===== src/rtl/button_event.sv =====
// button_event: turns a debounced, synchronous, active-high button level into
// single-cycle event pulses (press, release, short-press, long-press and an
// optional auto-repeat) plus a "held" level.
//
// Build option: define BUTTON_AUTO_REPEAT_EN to enable periodic repeat_pulse
// events while a long hold continues. When it is undefined, repeat_pulse is
// tied low and the hold counter freezes once the long threshold is reached.
//
// Handshake: none. btn is sampled on every rising clk edge. Each output is
// registered and reflects the btn value sampled at the previous edge.
//
// The FSM state is kept in the signal 'state' (type state_t) so it can be
// probed hierarchically.

module button_event #(
    parameter int unsigned LONG_CYCLES   = 50_000_000,
    parameter int unsigned REPEAT_CYCLES = 10_000_000,
    parameter int unsigned CNT_WIDTH     = 26
) (
    input  logic clk,
    input  logic rst_n,
    input  logic btn,
    output logic press_pulse,
    output logic release_pulse,
    output logic short_press,
    output logic long_press,
    output logic repeat_pulse,
    output logic held
);

    // Elaboration-time sanity check of the configuration.
    localparam longint unsigned CNT_SPAN = 64'd1 << CNT_WIDTH;

    if ((LONG_CYCLES < 2) || (REPEAT_CYCLES < 1) ||
        (CNT_SPAN <= 64'(LONG_CYCLES)) || (CNT_SPAN <= 64'(REPEAT_CYCLES))) begin : g_cfg_error
        $error("button_event: invalid LONG_CYCLES/REPEAT_CYCLES/CNT_WIDTH combination");
    end

    localparam logic [CNT_WIDTH-1:0] LONG_CNT = CNT_WIDTH'(LONG_CYCLES);
    localparam logic [CNT_WIDTH-1:0] CNT_ONE  = CNT_WIDTH'(1);

`ifdef BUTTON_AUTO_REPEAT_EN
    localparam logic [CNT_WIDTH-1:0] REPEAT_CNT = CNT_WIDTH'(REPEAT_CYCLES);
`endif

    typedef enum logic [1:0] {
        IDLE  = 2'd0,
        PRESS = 2'd1,
        LONG  = 2'd2
    } state_t;

    state_t               state;
    state_t               state_next;
    logic [CNT_WIDTH-1:0] counter;
    logic [CNT_WIDTH-1:0] counter_next;
    logic                 btn_prev;
    logic                 rise;

    logic press_next;
    logic release_next;
    logic short_next;
    logic long_next;
    logic held_next;

`ifdef BUTTON_AUTO_REPEAT_EN
    logic repeat_next;
    logic repeat_q;
`endif

    // Only the rising edge is needed explicitly: in PRESS and LONG the
    // previous sample is always 1, so btn==0 there is already a falling edge.
    assign rise = btn & ~btn_prev;

    // Next-state, counter and event decode; all outputs are registered below.
    always_comb begin
        state_next   = state;
        counter_next = counter;
        press_next   = 1'b0;
        release_next = 1'b0;
        short_next   = 1'b0;
        long_next    = 1'b0;
        held_next    = 1'b0;
`ifdef BUTTON_AUTO_REPEAT_EN
        repeat_next  = 1'b0;
`endif

        case (state)
            IDLE: begin
                counter_next = '0;
                if (rise) begin
                    press_next   = 1'b1;
                    held_next    = 1'b1;
                    counter_next = CNT_ONE;
                    state_next   = PRESS;
                end
            end

            PRESS: begin
                // held stays high through the cycle carrying release_pulse.
                held_next = 1'b1;
                if (!btn) begin
                    // Release wins over a simultaneous long threshold.
                    release_next = 1'b1;
                    short_next   = 1'b1;
                    counter_next = '0;
                    state_next   = IDLE;
                end else if (counter == LONG_CNT) begin
                    long_next    = 1'b1;
                    counter_next = CNT_ONE;
                    state_next   = LONG;
                end else begin
                    counter_next = counter + CNT_ONE;
                end
            end

            LONG: begin
                held_next = 1'b1;
                if (!btn) begin
                    // Release wins over a simultaneous repeat boundary.
                    release_next = 1'b1;
                    counter_next = '0;
                    state_next   = IDLE;
                end else begin
`ifdef BUTTON_AUTO_REPEAT_EN
                    if (counter == REPEAT_CNT) begin
                        repeat_next  = 1'b1;
                        counter_next = CNT_ONE;
                    end else begin
                        counter_next = counter + CNT_ONE;
                    end
`else
                    counter_next = counter;
`endif
                end
            end

            default: begin
                counter_next = '0;
                state_next   = IDLE;
            end
        endcase
    end

    // State, counter, edge history and registered outputs.
    always_ff @(posedge clk) begin
        if (!rst_n) begin
            state         <= IDLE;
            counter       <= '0;
            // A button held through reset must not look like a fresh press.
            btn_prev      <= 1'b1;
            press_pulse   <= 1'b0;
            release_pulse <= 1'b0;
            short_press   <= 1'b0;
            long_press    <= 1'b0;
            held          <= 1'b0;
        end else begin
            state         <= state_next;
            counter       <= counter_next;
            btn_prev      <= btn;
            press_pulse   <= press_next;
            release_pulse <= release_next;
            short_press   <= short_next;
            long_press    <= long_next;
            held          <= held_next;
        end
    end

`ifdef BUTTON_AUTO_REPEAT_EN
    // Registered auto-repeat event.
    always_ff @(posedge clk) begin
        if (!rst_n) begin
            repeat_q <= 1'b0;
        end else begin
            repeat_q <= repeat_next;
        end
    end

    assign repeat_pulse = repeat_q;
`else
    assign repeat_pulse = 1'b0;
`endif

endmodule

===== config.mk =====
export PLATFORM = ihp-sg13g2
export DESIGN_NAME = button_event
export DESIGN_NICKNAME = d
export VERILOG_FILES = /design/src/rtl/button_event.sv
export SDC_FILE = /design/constraint.sdc
export NUM_CORES = 1
export LEC_CHECK = 0
export BUFFER_PORTS_ARGS = -buffer_cell sg13g2_buf_4
export CAP_MARGIN = 20
export CORE_AREA = 20 20 100 103
export DETAILED_ROUTE_END_ITERATION = 10
export DIE_AREA = 0 0 120 123
export HOLD_SLACK_MARGIN = 0.12
export MAX_ROUTING_LAYER = Metal4
export PLACE_DENSITY = 0.75
export SLEW_MARGIN = 20
export SYNTH_ARGS = -nofsm -noshare
export SYNTH_HDL_FRONTEND = slang
export SYNTH_SLANG_ARGS = --single-unit

===== constraint.sdc =====
create_clock -name clk -period 1.6 [get_ports clk]
set_input_delay 0.48 -clock clk [delete_from_list [all_inputs] [get_ports clk]]
set_output_delay 0.48 -clock clk [all_outputs]
set_load 0.02 [all_outputs]

==> metrics.yaml, run 1 <==
ys.flop_type: "dfrbpq_1"
grt_pass1_vias: 1550
max-vdd-ir-drop_mv: 3.270
rr_startpoint: "counter[7]$_SDFFE_PN0P_"
synthMuxAreaShare_pct: 1.078
crit_fanout: 4
area_growth_pct: 16.00
setup_viol: 0
core-area_mm2: 0.006325
reg2reg_to: "counter[15]$_SDFFE_PN0P_"
clkSinkCount: 34
holdBufCountCts: 0
rows: 21
globalplace.congestion: 0.5664
dr.pass1.iters: 4
cp-end-kind: "flop"
drt-metal2-wl_um: 2728
p_total_mw: 1.614
yosys.area_share.simple_pct: 33.03
wl_per_cell_um: 19.94
die_h_um: 123
grt_pass1_wl_um: 8884
die-area_mm2: 0.01476
cap_violations: 0
crit_required_ns: 1.69
top_layer: "Metal4"
cts_tree: "done"
slew_violations: 0
cts_repair_resize_count: 0
start_kind: "flop"
finalCriticalPeriod_ns: 1.369
drv_fanout: 0
h-tree-depth: 3
setup_tns_ns: 0
grt-ovfl-total: 0
yosysTopAreaCellShare_pct: 49.46
grtUsageTotal_pct: 7.530
synthXorXnorAreaFrac_pct: 6.466
rr_worst_depth: 5
whs_endpoint: "press_pulse$_SDFF_PN0_"
synth_comb_area_leader: "simple AND/OR/NAND/NOR gates"
drive_gt1_share_pct: 7.519
syn_area_mm2: 0.003368
power.density_mw_per_mm2: 413.1
yosysWarnings: 1
route.detailed.drc: 0
drtIter0Drc: 43
clk_latency_ns: 0.22
port_buffers: 7
status: "complete, no violations"
synth.area.top_cells: "dfrbpq_1 (49%), nand4_1 (4.8%), nor2_1 (4.7%)"
nets: 265
hold_viol: 0
rsz0062_at_grt: "false"
crit_arrival_ns: 1.46
dp_hpwl_um: 4104
max_freq_mhz: 730.2
hold_start: "btn_prev$_SDFF_PN1_"
relSlewSlack_pct: 86.51
ioPinCount: 9
crit_chain: "and2_1 -> nand4_1 -> nor4_1 -> or4_1 -> nand3_1"
synth_cell_types: 31
ys_seq_area_share_pct: 49.46
timing.critical_path.buf_inv: 0
p_leak_nw: 163.0
finalNonFillerCells: 266
post-synth-top-count-cell: "dfrbpq_1"
finalClockSkew_ns: 0.004996
viasPerCell: 5.820
crit_path_top_delay_cell: "nor4_1"
ys_ff_latch: 34
wl_metal3_um: 2324
clk_path_buf_depth: 2
r2r_setup_slack_ns: 0.23
clkTransAtPathRegs_ns: 0.04
crit_family: "simple AND/OR/NAND/NOR gates"
crit_type: "reg2reg"
finalCritPeriodShare_pct: 85.59
cpPeakStageDelay_ns: 0.32
postCtsSetupBuffers: 0
route.metal4.wl_um: 249
cts_buffers: 9
hold_class: "reg2reg"
antenna_found_initial: 0
netlist_instances: 206
synth_common_cells: "dfrbpq_1 (34), nor2_1 (22), nand2_1 (18), nand4_1 (15), and2_1 (13)"
vias: 1548
dieWidth_um: 120
antennaDiodeCount: 0
worstHoldPathCells: 1
wirelength_um: 5303
placed_cells: 251
yosysTopAreaCell: "dfrbpq_1"
grt_max_degree: 9
worst_pin_slew_ns: 0.3383
synth-compound-area-share_pct: 6.570
postSynthAreaPerCell_um2: 16.35
nWellTaps: 0
antenna_left: 0
initial_core_util_pct: 53.24
cts-root-buf: "buf_4"
holdWs_ns: 0.2999
## metal layers
metal	up-vias	GRT usage, %
Metal5	-	-
Metal4	0	0
Metal3	41	8.526
Metal2	679	13.79
Metal1	828	-
## flip-flops by register name (all words and copies together) (netlist names)
name / flops
btn_prev: 1
press_pulse: 1
short_press: 1
counter: 26
held: 1
release_pulse: 1
state: 2
long_press: 1
## per-stage QoR
step                setup WS [ns]  util (%)  cell area, µm²
finish                     0.2305     61.76            3906
global route               0.1461     61.76            3906
CTS                        0.2359     61.76            3906
detailed placement         0.1825     59.18            3743
global placement           0.2419     59.18            3743
floorplan                  0.3847         -            3607
## power breakdown
group / switching, mW / internal (mW)
sequential: 0.00362 / 1.15
clock: 0.197 / 0.217
combinational: 0.0286 / 0.0136
total: 0.229 / 1.38
## worst reg2reg max path, stage by stage, from the launching register on
cell and delay [ns]:
dfrbpq_1 0.23, and2_1 0.15, nand4_1 0.25, nor4_1 0.32
or4_1 0.19, nand3_1 0.09
## cell type report
class / instances / area [µm²]
Inverter: 7 / 38.10
Fill cell: 345 / 2419
Clock buffer: 9 / 130.6
Multi-Input combinational cell: 155 / 1588
Sequential cell: 34 / 1666
Timing Repair Buffer: 20 / 197.8
Tie cell: 35 / 254.0
Clock inverter: 6 / 32.66
## kinds of logic after synthesis
| family | after synthesis |
|---|---|
| AOI/OAI and AO/OA | 21 |
| xor gates and xnor gates | 15 |
| buffers and inverters | 15 |
| DFF | 34 |
| muxes | 2 |
| other | 2 |
| and+or+nand+nor | 117 |
## worst max path at each step
stage                                       start                        to  slack, ns  depth (start not counted)
final                     counter[7]$_SDFFE_PN0P_  counter[15]$_SDFFE_PN0P_       0.23                          5
after global placement                      rst_n   counter[7]$_SDFFE_PN0P_       0.24                          5
after floorplan           counter[2]$_SDFFE_PN0P_  counter[21]$_SDFFE_PN0P_       0.38                          5
after CTS                 counter[0]$_SDFFE_PN0P_  counter[25]$_SDFFE_PN0P_       0.24                          6
after global routing      counter[0]$_SDFFE_PN0P_  counter[25]$_SDFFE_PN0P_       0.15                          6
after detailed placement                      btn  counter[12]$_SDFFE_PN0P_       0.18                          5
## layout by cell type, fill, tap and decap left out, drive strengths merged, types with 4 or more instances in the layout
cell,count
nor3,5
nand2b,7
tiehi,34
and2,13
xnor2,6
a21oi,6
nor2,22
dfrbpq,34
buf,29
and3,5
nand3,11
inv,13
or4,5
nand2,18
xor2,9
a21o,4
nor4,8
nand4,15
o21ai,7
(Power assumes the default switching activity.)
==> inputs of run 2 (changes only) <==
==> config.mk (replaced) <==
export PLATFORM = ihp-sg13g2
export DESIGN_NAME = button_event
export DESIGN_NICKNAME = d
export VERILOG_FILES = /design/src/rtl/button_event.sv
export SDC_FILE = /design/constraint.sdc
export NUM_CORES = 1
export LEC_CHECK = 0
export ABC_AREA = 1
export CAP_MARGIN = 20
export CORE_AREA = 20 20 97 100
export DETAILED_ROUTE_END_ITERATION = 10
export DIE_AREA = 0 0 117 120
export DONT_BUFFER_PORTS = 1
export HOLD_SLACK_MARGIN = 0.12
export MAX_ROUTING_LAYER = Metal4
export PLACE_DENSITY = 0.74
export SLEW_MARGIN = 20
export SYNTH_ARGS = -nofsm -noshare
export SYNTH_HDL_FRONTEND = slang
export SYNTH_SLANG_ARGS = --single-unit
==> constraint.sdc (replaced) <==
create_clock -name clk -period 1.6 [get_ports clk]
set_input_delay 0.32 -clock clk [delete_from_list [all_inputs] [get_ports clk]]
set_output_delay 0.32 -clock clk [all_outputs]
set_load 0.02 [all_outputs]
==> run 2 against run 1 <==
Net effect: clock skew down 0.0010 ns; worst setup slack worse by 0.10 ns; critical path depth up 5; fmax down 6.9%; largest power group unchanged; clock power up 2%; largest cell class unchanged.
==> metrics.yaml, run 2 <==
status: "complete, no violations"
fillCellCount: 305
grt_pass1_wl_um: 8064
netlist_instances: 207
cts_buffers: 9
start_kind: "flop"
crit_path_top_delay_cell: "dfrbpq_1"
setup_viol: 0
nets: 265
cts-root-buf: "buf_4"
dpl_worst_slack_ns: 0.09862
drive_gt1_share_pct: 8.271
ioPinCount: 9
yosysTopAreaCell: "dfrbpq_1"
initial_core_util_pct: 53.72
crit_arrival_ns: 1.58
yosys.area_share.simple_pct: 31.24
multi_input_comb_area_mm2: 0.001286
finalCriticalPeriod_ns: 1.471
dp_hpwl_um: 3754
area_growth_pct: 15.88
holdWs_ns: 0.1872
worstHoldPathCells: 2
worst_slack_ns: 0.1295
wl_per_cell_um: 19.25
route.detailed.drc: 0
cap_violations: 0
largest_reg_flops: 26
wirelength_um: 5120
worst_pin_slew_ns: 0.4066
crit_type: "reg2reg"
grt_pass1_vias: 1415
cpPeakStageDelay_ns: 0.23
syn_area_mm2: 0.003119
finalClockSkew_ns: 0.003988
nWellTaps: 0
max_freq_mhz: 680.0
biggestRegsByFlops: "counter (26), state (2)"
synth.area.top_cells: "dfrbpq_1 (53%), nor2_1 (6.1%), nand2_1 (5.8%)"
grtUsageTotal_pct: 7.402
viasPerCell: 5.635
die-area_mm2: 0.01404
relSlewSlack_pct: 83.79
finalCritPeriodShare_pct: 91.91
synth_cell_types: 25
clkTransAtPathRegs_ns: 0.04
dr.pass1.iters: 4
antenna_left: 0
clk_path_buf_depth: 2
globalplace.congestion: 0.5712
drv_fanout: 0
vias: 1499
holdBufCountCts: 0
crit_fanout: 4
max-vdd-ir-drop_mv: 4.896
power.density_mw_per_mm2: 445.8
antennaDiodeCount: 0
postSynthAreaPerCell_um2: 15.07
synthXorXnorAreaFrac_pct: 0
antenna_found_initial: 0
p_leak_nw: 148.1
final-seq-area_mm2: 0.001666
clkSinkCount: 34
hold_class: "in2reg"
port_buffers: 0
synth-compound-area-share_pct: 9.655
crit_required_ns: 1.71
ys_ff_latch: 34
hold_viol: 0
cp-end-kind: "flop"
crit_chain: "nand2_2 -> nor2_2 -> nand4_1 -> nor3_2 -> nand4_1 -> buf_2 -> nor3_1 -> nand3_1 -> nand2_1 -> nor2b_2"
die_h_um: 120
post-synth-top-count-cell: "dfrbpq_1"
rows: 20
largest_register: "counter"
yosysWarnings: 1
cts_tree: "done"
clk_latency_ns: 0.22
h-tree-depth: 3
grt_max_degree: 9
yosysTopAreaCellShare_pct: 53.40
crit_path_frequent_cell: "nand4_1"
synth_comb_area_leader: "simple AND/OR/NAND/NOR gates"
ys.flop_type: "dfrbpq_1"
grt-ovfl-total: 0
rr_worst_depth: 10
ys_seq_area_share_pct: 53.40
drtIter0Drc: 56
synth_common_cells: "dfrbpq_1 (34), nor2_1 (26), nand2_1 (25), inv_1 (24)"
synthMuxAreaShare_pct: 0
slew_violations: 0
dieWidth_um: 117
layout_common_cells: "dfrbpq_1 (34), tiehi (34), inv_1 (30), nor2_1 (26), nand2_1 (25)"
core-area_mm2: 0.005806
-- run 2: path summary, 6_finish.rpt --
path                       startpoint                       end  slack [ns]
max           counter[6]$_SDFFE_PN0P_  counter[25]$_SDFFE_PN0P_        0.13
min                             rst_n           held$_SDFF_PN0_        0.19
max reg2reg   counter[6]$_SDFFE_PN0P_  counter[25]$_SDFFE_PN0P_        0.13
min reg2reg  counter[23]$_SDFFE_PN0P_  counter[23]$_SDFFE_PN0P_        0.30
-- run 2: routing by layer --
layer / vias up / global-route usage, % / wire, µm
Metal5: - / - / 0
Metal3: 46 / 7.991 / 2114
Metal2: 658 / 13.99 / 2736
Metal1: 795 / - / -
Metal4: 0 / 0 / 269
-- run 2: cell families (layout without fill, tap and decap cells) --
kind of cell	after synthesis	after routing
compound gates	31	31
other cells	2	35
buf+inv	28	54
flops	34	34
simple gates	112	112
-- run 2: worst max-delay path, delay by kind of cell, from the launching register on --
kind / cells / cell delay, ns
buffers and inverters: 1 / 0.11
flip-flops: 1 / 0.23
AND/OR/NAND/NOR: 9 / 1.01
-- run 2: cell type report --
class                      instances  area share (%)
clock buffer                       9           3.614
clock inverter                     6          0.9036
inverter                          25           3.916
multi-input combinational        143           35.59
sequential                        34           46.08
tie                               35           7.028
timing repair buffer              14           2.861
-- run 2: power breakdown --
group          internal [mW]  total [mW]  switching [mW]
logic                0.00553      0.0309          0.0254
registers               1.15        1.16         0.00350
clock network          0.217       0.424           0.206
-- run 2: per-stage QoR --
step / total power, mW / setup TNS [ns] / utilization [%] / area (µm²) / cells
detailed placement: 1.199 / 0 / 58.72 / 3409 / 247
global route: 1.658 / -0.003327 / 62.25 / 3614 / 266
global placement: 1.199 / 0 / 58.72 / 3409 / 247
floorplan: 1.193 / 0 / - / 3358 / 240
CTS: 1.625 / 0 / 61.53 / 3573 / 262
finish: 1.611 / 0 / 62.25 / 3614 / 266
-- run 2: timing repair --
action,4_1_cts,5_1_grt
setup endpoints to repair,0,9
resized for setup,0,1
setup buffers,0,4
endpoints found under the hold margin,0,0
==> inputs of run 3 (changes only) <==
--- a/config.mk
+++ b/config.mk
@@ -7,13 +7,14 @@
 export LEC_CHECK = 0
 export ABC_AREA = 1
 export CAP_MARGIN = 20
-export CORE_AREA = 20 20 97 100
+export CORE_AREA = 20 20 100 103
 export DETAILED_ROUTE_END_ITERATION = 10
-export DIE_AREA = 0 0 117 120
+export DIE_AREA = 0 0 120 123
 export DONT_BUFFER_PORTS = 1
 export HOLD_SLACK_MARGIN = 0.12
 export MAX_ROUTING_LAYER = Metal4
-export PLACE_DENSITY = 0.74
+export PLACE_DENSITY = 0.69
+export REMOVE_ABC_BUFFERS = 1
 export SLEW_MARGIN = 20
 export SYNTH_ARGS = -nofsm -noshare
 export SYNTH_HDL_FRONTEND = slang
==> run 3 against run 2 <==
Net effect: final area is 0.25% lower; highest routed layer unchanged; clock-buffer cell count stayed put; fmax is 2.1% lower; clock skew is 0.0039 ns higher.
==> metrics.yaml, run 3 (synthesized netlist as in run 2, its figures left out) <==
dpl_worst_slack_ns: 0.1339
grt-ovfl-total: 0
clkTransAtPathRegs_ns: 0.04
finalNonFillerCells: 264
rr_worst_depth: 10
post-route-util_pct: 57.00
wl_per_cell_um: 19.23
drt-metal2-wl_um: 2675
viasPerCell: 5.617
p_total_mw: 1.609
p_clk_share_pct: 26.2
core-area_mm2: 0.006325
grt_max_degree: 9
area_growth_pct: 15.59
finalClockSkew_ns: 0.007936
r2r_setup_slack_ns: 0.1
holdWs_ns: 0.1864
setup_viol: 0
grtUsageTotal_pct: 7.348
drv_fanout: 0
cts_buffers: 9
rr_startpoint: "counter[6]$_SDFFE_PN0P_"
slew_violations: 0
layout_common_cells: "tiehi (34), dfrbpq_1 (31), inv_1 (30), nor2_1 (26), nand2_1 (24)"
stdcell_area_mm2: 0.003605
vias: 1483
cp-end-kind: "flop"
dp_hpwl_um: 3880
grt_pass1_wl_um: 8546
relSlewSlack_pct: 83.72
biggestRegsByFlops: "counter (26), state (2)"
port_buffers: 0
nets: 263
globalplace.congestion: 0.5532
antennaDiodeCount: 0
die_h_um: 123
finalCritPeriodShare_pct: 93.90
whs_endpoint: "held$_SDFF_PN0_"
antenna_left: 0
crit_required_ns: 1.70
placed_cells: 246
max-vdd-ir-drop_mv: 2.555
h-tree-depth: 3
largest_reg_flops: 26
reg2reg_to: "counter[23]$_SDFFE_PN0P_"
wl_metal3_um: 2218
hold_start: "rst_n"
largest_register: "counter"
drive_gt1_share_pct: 9.848
hold_class: "in2reg"
worst_slack_ns: 0.09753
clk_path_buf_depth: 2
power.internal_mw: 1.376
cts-root-buf: "buf_4"
cts_tree: "done"
route.detailed.drc: 0
p_leak_nw: 180.9
combPwrFrac_pct: 1.9
worst_pin_slew_ns: 0.4081
setup_tns_ns: 0
crit_arrival_ns: 1.60
wirelength_um: 5077
initial_core_util_pct: 49.31
worstHoldPathCells: 2
status: "complete, no violations"
p_seq_share_pct: 71.9
finalCriticalPeriod_ns: 1.502
power.density_mw_per_mm2: 446.3
hold_viol: 0
place_area_mm2: 0.003402
clkSinkCount: 34
nWellTaps: 0
dr.pass1.iters: 4
route.metal4.wl_um: 183
crit_type: "reg2reg"
power_switching_uw: 232.9
grt_pass1_vias: 1524
rows: 21
die-area_mm2: 0.01476
cap_violations: 0
max_freq_mhz: 665.6
p_sw_share_pct: 14.47
dieWidth_um: 120
crit_fanout: 7
clk_latency_ns: 0.22
drtIter0Drc: 75
antenna_found_initial: 0
start_kind: "flop"
ioPinCount: 9
layout_commonest_cell: "tiehi"
==> run 3: cell count changes in the layout (fill, tap and decap cells not counted), sizes merged <==
| cell | change |
|---|---|
| buf | -2 |
==> run 3: power groups by stage <==
| stage | Combinational, mW | Sequential, mW | Clock (mW) |
|---|---|---|---|
| 6_report | 0.0303 | 1.16 | 0.422 |
| 5_1_grt | 0.0359 | 1.16 | 0.478 |
| 2_1_floorplan | 0.0223 | 1.17 | 0 |
| 3_5_place_dp | 0.0290 | 1.17 | 0 |
| 3_3_place_gp | 0.0288 | 1.17 | 0 |
| 4_1_cts | 0.0290 | 1.16 | 0.439 |
==> run 3: area by class of cell <==
class,instances,area [µm²]
Fill cell,345,2720
Clock inverter,6,32.66
Timing Repair Buffer,12,88.91
Clock buffer,9,130.6
Tie cell,35,254.0
Multi-Input combinational cell,143,1286
Inverter,25,141.5
Sequential cell,34,1671
==> run 3: how the worst max path moves through the flow <==
stage / startpoint / end / slack [ns] / depth (start not counted)
5_1_grt: counter[6]$_SDFFE_PN0P_ / counter[23]$_SDFFE_PN0P_ / -0.04 / 10
6_report: counter[6]$_SDFFE_PN0P_ / counter[23]$_SDFFE_PN0P_ / 0.1 / 10
4_1_cts: counter[6]$_SDFFE_PN0P_ / counter[25]$_SDFFE_PN0P_ / 0.11 / 9
3_5_place_dp: counter[6]$_SDFFE_PN0P_ / counter[25]$_SDFFE_PN0P_ / 0.13 / 9
2_1_floorplan: counter[0]$_SDFFE_PN0P_ / counter[23]$_SDFFE_PN0P_ / 0.20 / 9
3_3_place_gp: counter[6]$_SDFFE_PN0P_ / counter[19]$_SDFFE_PN0P_ / 0.14 / 10
==> run 3: what timing repair did <==
| item | 4_1_cts | 5_1_grt |
|---|---|---|
| hold buffers | 0 | 0 |
| setup buffers | 0 | 3 |
| endpoints found under the setup margin | 0 | 6 |
| resized for setup | 0 | 6 |
==> run 3: metal layers <==
metal   share of wire (%)  vias to the layer above  track usage, %
Metal1                  -                      785               -
Metal2                 53                      665           13.16
Metal3                 44                       33           8.550
Metal4                3.6                        0               0
Metal5                  0                        -               -
==> run 3: worst max-delay path, cell delays in order (launching register included) <==
cell,delay (ns)
dfrbpq_2,0.22
nand2_2,0.06
nor2_2,0.07
nand4_1,0.18
nor3_2,0.14
nand4_1,0.15
buf_2,0.12
nor2_2,0.14
nand3_1,0.13
nand2b_1,0.11
a21oi_2,0.06
